### src/rtl/any1_rob_ctrl.sv
// Reorder-buffer controller for the ANY1 core: tracks per-entry valid/done/exception state,
// hands out rids on dispatch, retires in order, and rolls back on branch or exception flush.
module any1_rob_ctrl #(
   parameter int unsigned ENTRIES    = 8,
   parameter int unsigned DISP_WIDTH = 2,
   parameter int unsigned FU_PORTS   = 2,
   parameter int unsigned CMT_WIDTH  = 2
) (
   input  logic                                     clk_i,
   input  logic                                     rst_i,
   input  logic [$clog2(DISP_WIDTH+1)-1:0]          alloc_cnt_i,
   output logic                                     alloc_ok_o,
   output logic [DISP_WIDTH*$clog2(ENTRIES)-1:0]    alloc_rid_o,
   input  logic [FU_PORTS-1:0]                      fu_done_i,
   input  logic [FU_PORTS*$clog2(ENTRIES)-1:0]      fu_rid_i,
   input  logic [FU_PORTS-1:0]                      fu_exc_i,
   input  logic                                     flush_i,
   input  logic [$clog2(ENTRIES)-1:0]               flush_rid_i,
   output logic [CMT_WIDTH-1:0]                     cmt_v_o,
   output logic [CMT_WIDTH*$clog2(ENTRIES)-1:0]     cmt_rid_o,
   output logic                                     exc_o,
   output logic [$clog2(ENTRIES)-1:0]               exc_rid_o,
   output logic [$clog2(ENTRIES):0]                 count_o,
   output logic                                     full_o,
   output logic                                     empty_o
);

   localparam int unsigned RIDW = $clog2(ENTRIES);
   localparam int unsigned CW1  = RIDW + 1;

   logic [ENTRIES-1:0] v_q, done_q, exc_q;
   logic [ENTRIES-1:0] v_n, done_n, exc_n;
   logic [RIDW-1:0]    head_q, tail_q, head_n, tail_n;
   logic [CW1-1:0]     count_q, count_n;

   logic [ENTRIES-1:0] cmp_hit, cmp_exc;
   logic [CW1-1:0]     ret_cnt;
   logic               chain;
   logic [RIDW-1:0]    crid;
   logic [CW1-1:0]     free_cnt;
   logic [RIDW-1:0]    fr_off;
   logic [RIDW-1:0]    ent_off;

   assign count_o  = count_q;
   assign full_o   = (count_q == CW1'(ENTRIES));
   assign empty_o  = (count_q == '0);
   assign free_cnt = CW1'(ENTRIES) - count_q;

   assign exc_o     = v_q[head_q] & done_q[head_q] & exc_q[head_q];
   assign exc_rid_o = exc_o ? head_q : '0;

   assign alloc_ok_o = !rst_i && (alloc_cnt_i != '0) && (32'(free_cnt) >= 32'(alloc_cnt_i))
                       && !flush_i && !exc_o;

   always_comb begin
      alloc_rid_o = '0;
      for (int unsigned k = 0; k < DISP_WIDTH; k++) begin
         if (alloc_ok_o) alloc_rid_o[k*RIDW +: RIDW] = tail_q + RIDW'(k);
      end
   end

   // Retirement stops at the first slot that is not cleanly done; later slots cannot leapfrog it.
   always_comb begin
      cmt_v_o   = '0;
      cmt_rid_o = '0;
      ret_cnt   = '0;
      chain     = !exc_o;
      crid      = '0;
      for (int unsigned k = 0; k < CMT_WIDTH; k++) begin
         crid = head_q + RIDW'(k);
         if (chain && (CW1'(k) < count_q) && v_q[crid] && done_q[crid] && !exc_q[crid]) begin
            cmt_v_o[k]                = 1'b1;
            cmt_rid_o[k*RIDW +: RIDW] = crid;
            ret_cnt                   = ret_cnt + 1'b1;
         end else begin
            chain = 1'b0;
         end
      end
   end

   // Per-entry merge of all completion ports; same-rid hits OR their exception bits.
   always_comb begin
      cmp_hit = '0;
      cmp_exc = '0;
      for (int unsigned i = 0; i < ENTRIES; i++) begin
         for (int unsigned p = 0; p < FU_PORTS; p++) begin
            if (fu_done_i[p] && (fu_rid_i[p*RIDW +: RIDW] == RIDW'(i))) begin
               cmp_hit[i] = 1'b1;
               cmp_exc[i] = cmp_exc[i] | fu_exc_i[p];
            end
         end
      end
   end

   always_comb begin
      v_n     = v_q;
      done_n  = done_q;
      exc_n   = exc_q;
      head_n  = head_q;
      tail_n  = tail_q;
      count_n = count_q;
      fr_off  = flush_rid_i - head_q;
      ent_off = '0;

      for (int unsigned i = 0; i < ENTRIES; i++) begin
         if (v_q[i] && cmp_hit[i]) begin
            done_n[i] = 1'b1;
            exc_n[i]  = cmp_exc[i];
         end
      end

      if (exc_o) begin
         v_n     = '0;
         tail_n  = head_q;
         count_n = '0;
      end else begin
         for (int unsigned k = 0; k < CMT_WIDTH; k++) begin
            if (cmt_v_o[k]) v_n[head_q + RIDW'(k)] = 1'b0;
         end
         head_n = head_q + RIDW'(ret_cnt);

         if (flush_i) begin
            // Younger-than-branch test uses age relative to head so it works across the wrap.
            for (int unsigned i = 0; i < ENTRIES; i++) begin
               ent_off = RIDW'(i) - head_q;
               if (ent_off > fr_off) v_n[i] = 1'b0;
            end
            tail_n  = flush_rid_i + 1'b1;
            count_n = CW1'(fr_off) + 1'b1 - ret_cnt;
         end else if (alloc_ok_o) begin
            for (int unsigned k = 0; k < DISP_WIDTH; k++) begin
               if (32'(k) < 32'(alloc_cnt_i)) begin
                  v_n[tail_q + RIDW'(k)]    = 1'b1;
                  done_n[tail_q + RIDW'(k)] = 1'b0;
                  exc_n[tail_q + RIDW'(k)]  = 1'b0;
               end
            end
            tail_n  = tail_q + RIDW'(alloc_cnt_i);
            count_n = count_q - ret_cnt + CW1'(alloc_cnt_i);
         end else begin
            count_n = count_q - ret_cnt;
         end
      end
   end

   always_ff @(posedge clk_i or posedge rst_i) begin
      if (rst_i) begin
         v_q     <= '0;
         done_q  <= '0;
         exc_q   <= '0;
         head_q  <= '0;
         tail_q  <= '0;
         count_q <= '0;
      end else begin
         v_q     <= v_n;
         done_q  <= done_n;
         exc_q   <= exc_n;
         head_q  <= head_n;
         tail_q  <= tail_n;
         count_q <= count_n;
      end
   end

endmodule
### config.mk
export PLATFORM = ihp-sg13g2
export DESIGN_NAME = any1_rob_ctrl
export DESIGN_NICKNAME = d
export VERILOG_FILES = /design/src/rtl/any1_rob_ctrl.sv
export SDC_FILE = /design/constraint.sdc
export NUM_CORES = 1
export LEC_CHECK = 0
export BUFFER_PORTS_ARGS = -buffer_cell sg13g2_buf_2
export CORE_UTILIZATION = 45
export CTS_BUF_LIST = sg13g2_buf_8
export CTS_CLUSTER_SIZE = 7
export DETAILED_ROUTE_END_ITERATION = 8
export MAX_ROUTING_LAYER = Metal4
export PLACE_DENSITY_LB_ADDON = 0.05
export REMOVE_ABC_BUFFERS = 1
export SLEW_MARGIN = 20
export SYNTH_ARGS = -nofsm -noshare
export SYNTH_HDL_FRONTEND = slang
export SYNTH_SLANG_ARGS = --single-unit
### constraint.sdc
create_clock -name clk_i -period 5.4 [get_ports clk_i]
set_input_delay 0.81 -clock clk_i [delete_from_list [all_inputs] [get_ports clk_i]]
set_output_delay 0.81 -clock clk_i [all_outputs]
set_load 0.005 [all_outputs]
==> results of run 1 <==
[stage by stage]
step                area [sq um]  hold slack (ps)  cells  utilization, %
global placement            6410              283    539            48.7
CTS                         6660              297    554            50.5
finish                      6660              299    554            50.5
detailed placement          6410              282    539            48.7
global route                6660              314    554            50.5
floorplan                   5770              262    461               -
[how the worst max path moves through the flow]
stage / start / end / slack (ps) / cells past startpoint
detailed placement: alloc_cnt_i[1] / alloc_ok_o / 2400 / 9
floorplan: head_q[1]$_DFFE_PP0N_ / cmt_rid_o[4] / 2710 / 7
global route: alloc_cnt_i[1] / alloc_ok_o / 2220 / 9
CTS: alloc_cnt_i[1] / alloc_ok_o / 2390 / 9
finish: alloc_cnt_i[1] / alloc_ok_o / 2350 / 9
global placement: alloc_cnt_i[1] / alloc_ok_o / 2490 / 9
[kinds of logic (layout without fill, tap and decap cells)]
| family | count (synthesis) | count (layout) | share of synthesized area, % |
|---|---|---|---|
| compound gates | 121 | 121 | 20.2 |
| xor+xnor | 15 | 15 | 3.55 |
| buf+inv | 69 | 125 | 8.93 |
| flops | 34 | 34 | 27.1 |
| mux | 11 | 11 | 4.55 |
| simple gates | 248 | 248 | 35.6 |
[metal layers]
metal	part of all wire, %	track usage, %
Metal5	0	-
Metal4	3.8	0.314
Metal3	48	14.8
Metal2	48	20.5
[final cells by class]
cell class / count / share of cell area [%]
Clock inverter: 6 / 0.491
Inverter: 32 / 2.67
Sequential cell: 34 / 25.0
Timing Repair Buffer: 78 / 9.65
Multi-Input combinational cell: 395 / 59.0
Clock buffer: 9 / 3.19
[power by group through the flow]
| stage | combinational, mW | sequential (mW) | clock, mW |
|---|---|---|---|
| 2_1_floorplan | 0.372 | 0.533 | 0 |
| 3_3_place_gp | 0.553 | 0.529 | 0 |
| 3_5_place_dp | 0.551 | 0.530 | 0 |
| 4_1_cts | 0.555 | 0.527 | 0.206 |
| 5_1_grt | 0.619 | 0.535 | 0.218 |
| 6_report | 0.560 | 0.527 | 0.202 |
[synth_stat cells, types with 2 or more instances]
library cell   n  area [sq um]
nand4_1        8          87.1
nand2b_1      22           200
nor2b_1       11          99.8
dfrbpq_1      34          1670
nand3b_1       5          63.5
mux4_1         4           152
inv_2          2          14.5
and3_1         3          38.1
nand2_2        3          32.7
and2_1        21           191
nor2_1        49           356
nor4_1         5          54.4
nor3_2         2          32.7
nor3_1        23           209
buf_1         24           174
nand2_1       51           370
inv_1         30           163
a221oi_1      14           203
xnor2_1       13           189
nand3_1       35           318
a22oi_1       12           130
a21o_1        10           127
buf_2          6          54.4
nor4_2         2          43.5
a21oi_1       30           272
or2_1          4          36.3
and4_1         2          29.0
o21ai_1       53           481
buf_4          5          72.6
mux2_1         7           127
xor2_1         2          29.0
[state kept, by name, indices dropped and copies added (netlist names)]
name,count
count_o,4
exc_q,8
v_q,8
tail_q,3
done_q,8
head_q,3
[critical path, stage by stage]
cell and delay, ps:
buf_2 100, inv_2 90, nor4_1 70, a221oi_1 450, and2_1 230, nand2_2 150
inv_2 50, buf_1 160, buf_2 120
==> results.md, run 1 <==
* Worst-path clk slew at 30 ps
* Die Ht at 152 um
* Internal at 0.824 mW
* Type of the worst setup path: in2out
* Diodes inserted at 0
* I/O Pins at 43
* GRT Total Usage at 12.1%
* Drt wl/cell at 26.8 um
* Post-synthesis register bit count at 34
* Largest net degree at the start of global routing at 9
* Multi-input gate area at 3920 sq um
* Post-Syn Area at 6140 sq um
* CP required at 4590 ps
* Logic pwr share at 43.5%
* Sw frac at 36.0%
* RePlAce Congestion at 0.679
* Share of cells above drive strength 1 at 11.4%
* Initial antenna violation count at 0
* Worst-Margin Slew at 533 ps
* Status: finished clean
* Most common cell after layout, fill and taps aside: o21ai_1
* Worst skew pair latency at 170 ps
* Metal3 WL at 7110 um
* Reg2reg setup slack at 3190 ps
* Power Density at 194 nW/um^2
* Post-Place Worst Slack at 2400 ps
* Metal4 WL post-DR at 557 um
* Core area at 13200 sq um
* Sequential power share at 40.9%
* Die area at 23000 sq um
* Detailed Place HPWL at 12100 um
* CTS root buf: buf_8
* Min Tclk post-route at 3050 ps
* Gr ovfl total at 0
* Max clock buf depth at 2
* Nets at 568
* CTS resizes at 0
* Max Clk Rate at 328 MHz
* Period utilization at 56.5%
* Most frequent cells in the layout: o21ai_1 (53), nand2_1 (51), nor2_1 (49)
* Type of origin of the critical path: input pin
* Num Clock Sinks at 34
* Clock Skew at 4.93 ps
* Leakage power at 431 nW
* Worst vdd ir at 2.36 mV
* Starting DRT DRC Count at 231
* Ys flop type: dfrbpq_1
* Drt first pass iters at 4
* Die width at 152 um
* RSZ-0062 raised after global routing: false
* First-pass GRT wire length at 23500 um
* Clock power share at 15.7%
* R2r worst-path depth at 12
* Vias at 3661
* PortBufs at 42
* Register area share after synthesis at 27.1%
* DRC at 0
* Slew HR at 78.7%
* Synthesized instance count at 498
* Worst-path fanout max at 8
* Layout area overhead at 8.42%
* Max Slew Vio Count at 0
* Total number of yosys warnings at 1
* Cts bufs inserted at 9
* Post-synthesis area per instance at 12.3 sq um
* Setup TNS Final at 0 ps
* FP Rows at 30
* Metal2 wire length at 7190 um
* Worst r2r dst: count_o[3]$_DFF_PP0_
* Tap cells at 0
* Setup violations, final at 0
* Hold Buf Count CTS at 0
* FF+latch area at 1670 sq um
* Total of max-cap violations at 0
* Pins over their fanout limit at 0
* DRT antenna net count at 0
* Fin. Hold Viols at 0
* Post-synth cell types at 37
* Post-DR vias/cell at 6.61
* Reg-to-Reg Start: head_q[1]$_DFFE_PP0N_
* Worst Hold Class: reg2reg
* Psw at 0.464 mW
* Worst setup margin at 2350 ps
* Number of global-route vias before repair at 3723
* Worst Path Arrival at 2240 ps
* Worst Hold Depth at 2
* Fill cells at 830
* Total design power at 1.29 mW
* Post-CTS setup buffer count at 0
* Hold Crit Endpoint: done_q[6]$_DFF_PP0_
* Initial Util at 46.6%
* Hold_sp: done_q[6]$_DFF_PP0_
* Routed WL at 14900 um
* CTS tree: built
* CTS HTree Levels at 3
* Critical Path End Type: output pin
Power figures use the tool's default switching activity.
==> inputs of run 2 (changes only) <==
==> constraint.sdc (replaced) <==
create_clock -name clk_i -period 3.1 [get_ports clk_i]
set_input_delay 0.465 -clock clk_i [delete_from_list [all_inputs] [get_ports clk_i]]
set_output_delay 0.465 -clock clk_i [all_outputs]
set_load 0.005 [all_outputs]
==> results.md, run 2 (synthesis results as in run 1) <==
* Status: finished clean
* CP required at 2630 ps (-1960 ps)
* Initial Util at 46.6% (unchanged)
* Crit path cell chain: buf_1 -> mux4_1 -> mux2_1 -> nor2_1 -> nand2_1 -> inv_1 -> o21ai_1 -> nor2_1 -> buf_2
* CP max-delay cell: dfrbpq_1
* Max Clk Rate at 404 MHz
* Hold Buf Count CTS at 0 (unchanged)
* WP buf/inv at 3 (-2)
* Fill cells at 846 (+1.9%)
* Gr ovfl total at 0 (unchanged)
* Pins over their fanout limit at 0 (unchanged)
* Layout area overhead at 8.54%
* Placed Cells at 540 (+0.19%)
* Critical Path End Type: output pin
* Tap cells at 0 (unchanged)
* Worst Hold Class: reg2reg
* Worst-path fanout max at 8 (unchanged)
* Hold Crit Endpoint: done_q[6]$_DFF_PP0_
* Most frequent cells in the layout: o21ai_1 (53), nand2_1 (51), nor2_1 (49)
* Core area at 13200 sq um (unchanged)
* First-pass GRT wire length at 24100 um (+2.5%)
* Clock Skew at 5.06 ps (+0.134 ps)
* CTS root buf: buf_8
* CTS HTree Levels at 3 (unchanged)
* Type of the worst setup path: reg2out
* Dpl cell area at 6420 sq um (+0.11%)
* CTS resizes at 0 (unchanged)
* Reg2reg setup slack at 870 ps (-2320 ps)
* Cts bufs inserted at 9 (unchanged)
* Worst vdd ir at 3.97 mV (+68%)
* Fin. Hold Viols at 0 (unchanged)
* DRC at 0 (unchanged)
* RePlAce Congestion at 0.638 (-6.1%)
* Post-DR vias/cell at 6.67 (+0.99%)
* Diodes inserted at 0 (unchanged)
* Finished layout cell area at 6660 sq um (+0.11%)
* Largest net degree at the start of global routing at 9 (unchanged)
* Total of max-cap violations at 0 (unchanged)
* Final core occ at 50.6% (+0.055 points)
* Share of cells above drive strength 1 at 11.4% (-0.020 points)
* Worst-path clk slew at 30 ps (about the same)
* Slew HR at 79.9% (+1.2 points)
* FP Rows at 30 (unchanged)
* Num Clock Sinks at 34 (unchanged)
* Setup TNS Final at 0 ps (unchanged)
* Hold_sp: done_q[6]$_DFF_PP0_
* PortBufs at 42 (unchanged)
* Drt first pass iters at 4 (unchanged)
* Max clock buf depth at 2 (unchanged)
* Worst skew pair latency at 170 ps (about the same)
* Die area at 23000 sq um (unchanged)
* Starting DRT DRC Count at 251 (+8.7%)
* Power Density at 336 nW/um^2 (+74%)
* Type of origin of the critical path: flop
* Top flop regs: done_q: 8 flops, exc_q: 8 flops, v_q: 8 flops
* Worst Path Arrival at 2010 ps (-230 ps)
* Non-filler instance count after layout at 555 (+0.18%)
* Setup violations, final at 0 (unchanged)
* I/O Pins at 43 (unchanged)
* Worst-Margin Slew at 504 ps (-29.3 ps)
* Routed WL at 14900 um (about the same)
* Post-CTS setup buffer count at 0 (unchanged)
* Max Slew Vio Count at 0 (unchanged)
* Drt wl/cell at 26.8 um (-0.13%)
* Die Ht at 152 um (unchanged)
* R2r worst-path depth at 11 (-1)
* CP top delay family: buffers and inverters
* Reg-to-Reg Start: head_q[1]$_DFFE_PP0N_
* Period utilization at 79.8%
* Nets at 569 (+0.18%)
* Leakage power at 426 nW (-1.3%)
* Worst Hold Depth at 2 (unchanged)
* CP dominant cell by count: nor2_1
* Initial antenna violation count at 0 (unchanged)
* CP max stage delay at 280 ps (-170 ps)
* Most common cell after layout, fill and taps aside: o21ai_1
* CTS tree: built
* RSZ-0062 raised after global routing: false
* Die width at 152 um (unchanged)
* DRT antenna net count at 0 (unchanged)
* Worst r2r dst: count_o[3]$_DFF_PP0_
* Vias at 3704 (+1.2%)
* Number of global-route vias before repair at 3864 (+3.8%)
* Min Tclk post-route at 2470 ps
* GRT Total Usage at 12.3% (+0.12 points)
* Detailed Place HPWL at 12100 um (+0.48%)
## run 2: changes by cell type in the layout (fill, tap and decap cells not counted), sizes merged
cell / previous run / this run
buf: 87 / 88
## run 2: area by class of cell
| class | count | area [sq um] | share of cell area [%] |
|---|---|---|---|
| Multi-Input combinational cell | 395 | 3920 | 58.9 |
| Timing Repair Buffer | 79 | 650 | 9.75 |
| Clock inverter | 6 | 32.7 | 0.490 |
| Clock buffer | 9 | 212 | 3.19 |
| Sequential cell | 34 | 1670 | 25.0 |
| Inverter | 32 | 178 | 2.67 |
## run 2: worst register-to-register path: cells and delay by family, from the launching register on
kind            cells  stage delay, ps
compound gates      3             480
buf+inv             2             400
flops               1             280
mux                 2             460
simple gates        4             470
## run 2: routing by layer
layer / wire length [um] / vias up / track usage [%]
Metal4: 467 / 0 / 0.177
Metal3: 7140 / 98 / 14.7
Metal1: - / 1873 / -
Metal5: 0 / - / -
Metal2: 7250 / 1733 / 21.2
## run 2: power breakdown
part | total, mW | switching (mW) | internal, mW
combinational | 0.970 | 0.566 | 0.403
clock | 0.354 | 0.135 | 0.219
sequential | 0.917 | 0.104 | 0.813
## run 2: how the worst max path moves through the flow
stage	from	depth (start not counted)	to	slack (ps)
global route	head_q[1]$_DFFE_PP0N_	9	cmt_rid_o[4]	450
global placement	alloc_cnt_i[1]	10	alloc_rid_o[0]	820
CTS	head_q[1]$_DFFE_PP0N_	9	cmt_rid_o[5]	650
detailed placement	alloc_cnt_i[1]	10	alloc_rid_o[0]	730
finish	head_q[1]$_DFFE_PP0N_	9	cmt_rid_o[5]	630
floorplan	head_q[1]$_DFFE_PP0N_	7	cmt_rid_o[4]	750
## run 2: stage by stage
step,power (mW),worst slack [ps],hold WS (ps)
floorplan,1.58,753,262
global placement,1.88,822,281
detailed placement,1.87,727,284
CTS,2.24,654,293
global route,2.39,446,318
finish,2.24,625,290
==> inputs of run 3 (changes only) <==
==> constraint.sdc (replaced) <==
create_clock -name clk_i -period 2.5 [get_ports clk_i]
set_input_delay 0.375 -clock clk_i [delete_from_list [all_inputs] [get_ports clk_i]]
set_output_delay 0.375 -clock clk_i [all_outputs]
set_load 0.005 [all_outputs]
==> results.md, run 3 (synthesis results as in run 1) <==
* Status: finished clean
* Most frequent cells in the layout: o21ai_1 (53), nand2_1 (51), nor2_1 (49)
* FF+latch area at 1670 sq um (unchanged)
* Top flop regs: done_q: 8 flops, exc_q: 8 flops, v_q: 8 flops
* Die width at 152 um (unchanged)
* CP dominant cell by count: inv_1
* Most common cell after layout, fill and taps aside: o21ai_1
* DRT antenna net count at 0 (unchanged)
* Total design power at 2.79 mW (+25%)
* Share of cells above drive strength 1 at 11.3% (-0.061 points)
* Crit path cell chain: buf_1 -> inv_1 -> mux4_1 -> mux2_1 -> nand2_1 -> inv_1 -> o21ai_1 -> a21oi_1 -> buf_2
* GRT Total Usage at 12.3% (+0.083 points)
* Worst setup margin at 206 ps (-420 ps)
* Num Clock Sinks at 34 (unchanged)
* Worst-path fanout max at 8 (unchanged)
* Pins over their fanout limit at 0 (unchanged)
* Number of global-route vias before repair at 3709 (-4.0%)
* CP required at 2120 ps (-510 ps)
* Cts bufs inserted at 9 (unchanged)
* Period utilization at 91.8%
* Metal4 WL post-DR at 550 um (+18%)
* Multi-input gate area at 3920 sq um (unchanged)
* PortBufs at 42 (unchanged)
* Metal3 WL at 7260 um (+1.6%)
* Leakage power at 430 nW (+1.1%)
* Routed WL at 15100 um (+1.3%)
* Max Clk Rate at 436 MHz
* CTS HTree Levels at 3 (unchanged)
* Type of the worst setup path: reg2out
* Min Tclk post-route at 2290 ps
* Clock Skew at 2.83 ps (-2.24 ps)
* Initial antenna violation count at 0 (unchanged)
* CTS tree: built
* Nets at 572 (+0.53%)
* FP Rows at 30 (unchanged)
* I/O Pins at 43 (unchanged)
* Max clock buf depth at 2 (unchanged)
* Hold slack at 284 ps (-6.35 ps)
* Gr ovfl total at 0 (unchanged)
* Tap cells at 0 (unchanged)
* Worst skew pair latency at 170 ps (about the same)
* Drt first pass iters at 4 (unchanged)
* CTS resizes at 0 (unchanged)
* Fin. Hold Viols at 0 (unchanged)
* Power Density at 418 nW/um^2 (+24%)
* Type of origin of the critical path: flop
* Initial Util at 46.6% (unchanged)
* Post-Place Worst Slack at 350 ps (-377 ps)
* Top routing layer in use: Metal4
* Largest net degree at the start of global routing at 9 (unchanged)
* RSZ-0062 raised after global routing: false
* Core area at 13200 sq um (unchanged)
* Slew HR at 87.1% (+7.2 points)
* Die Ht at 152 um (unchanged)
* Metal2 wire length at 7250 um (about the same)
* Fill cells at 819 (-3.2%)
* Worst vdd ir at 6.27 mV (+58%)
* Setup TNS Final at 0 ps (unchanged)
* Starting DRT DRC Count at 286 (+14%)
* Die area at 23000 sq um (unchanged)
* Worst Hold Class: reg2reg
* DRC at 0 (unchanged)
* Hold Buf Count CTS at 0 (unchanged)
* Setup violations, final at 0 (unchanged)
* Critical Path End Type: output pin
* CP max stage delay at 260 ps (-20 ps)
* Max Slew Vio Count at 0 (unchanged)
* Post-CTS setup buffer count at 0 (unchanged)
* RePlAce Congestion at 0.636 (-0.31%)
* CTS root buf: buf_8
* Worst Path Arrival at 1920 ps (-90 ps)
* Diodes inserted at 0 (unchanged)
* Total of max-cap violations at 0 (unchanged)
* Post-DR vias/cell at 6.63 (-0.67%)
* First-pass GRT wire length at 24000 um (-0.54%)
* Layout area overhead at 8.90%
* Worst-Margin Slew at 323 ps (-180 ps)
* CP max-delay cell: dfrbpq_1
* Detailed Place HPWL at 12300 um (+1.2%)
* Vias at 3699 (-0.13%)
* Final core occ at 50.7% (+0.17 points)
* Worst-path clk slew at 30 ps (about the same)
* Drt wl/cell at 27.0 um (+0.80%)
## run 3: cell types whose count changed in the layout (fill, tap and decap cells not counted)
cell   previous run  this run
buf_1            37        40
## run 3: final timing paths
check,startpoint,end,slack [ps],cells after the start
setup reg to reg,head_q[1]$_DFFE_PP0N_,count_o[3]$_DFF_PP0_,290,12
hold reg to reg,done_q[6]$_DFF_PP0_,done_q[6]$_DFF_PP0_,280,2
min in group asynchronous,rst_i,tail_q[2]$_DFFE_PP0P_,530,2
hold / removal,done_q[6]$_DFF_PP0_,done_q[6]$_DFF_PP0_,280,2
max in group asynchronous,rst_i,exc_q[3]$_DFF_PP0_,1490,4
setup / recovery,head_q[1]$_DFFE_PP0N_,cmt_rid_o[4],210,9
## run 3: worst max-delay path: cells and delay by family, from the launching register on
| family | cells | cell delay (ps) |
|---|---|---|
| muxes | 2 | 390 |
| buffers and inverters | 4 | 560 |
| AOI/OAI and AO/OA | 2 | 320 |
| DFF | 1 | 260 |
| and+or+nand+nor | 1 | 210 |
## run 3: area by class of cell
class / count / area share (%)
multi-input cells: 395 / 58.7
flip-flops and latches: 34 / 24.9
repair buffers: 82 / 10.0
clock buffers: 9 / 3.18
inverters: 32 / 2.66
clock inverters: 6 / 0.489
## run 3: report_power, final
| part | total [mW] | switching (mW) | internal (mW) |
|---|---|---|---|
| Clock | 0.437 | 0.166 | 0.271 |
| Sequential | 1.14 | 0.129 | 1.01 |
| Combinational | 1.22 | 0.712 | 0.504 |
## run 3: layer usage
metal   vias to the layer above  global-route usage (%)
Metal4                        0                       0
Metal3                       97                    15.0
Metal1                     1873                       -
Metal5                        -                       -
Metal2                     1729                    21.2
## run 3: metrics by stage
| step | cells | cell area (sq um) |
|---|---|---|
| 2_1_floorplan | 461 | 5770 |
| 3_3_place_gp | 543 | 6440 |
| 3_5_place_dp | 543 | 6440 |
| 4_1_cts | 558 | 6680 |
| 5_1_grt | 558 | 6680 |
| 6_report | 558 | 6680 |
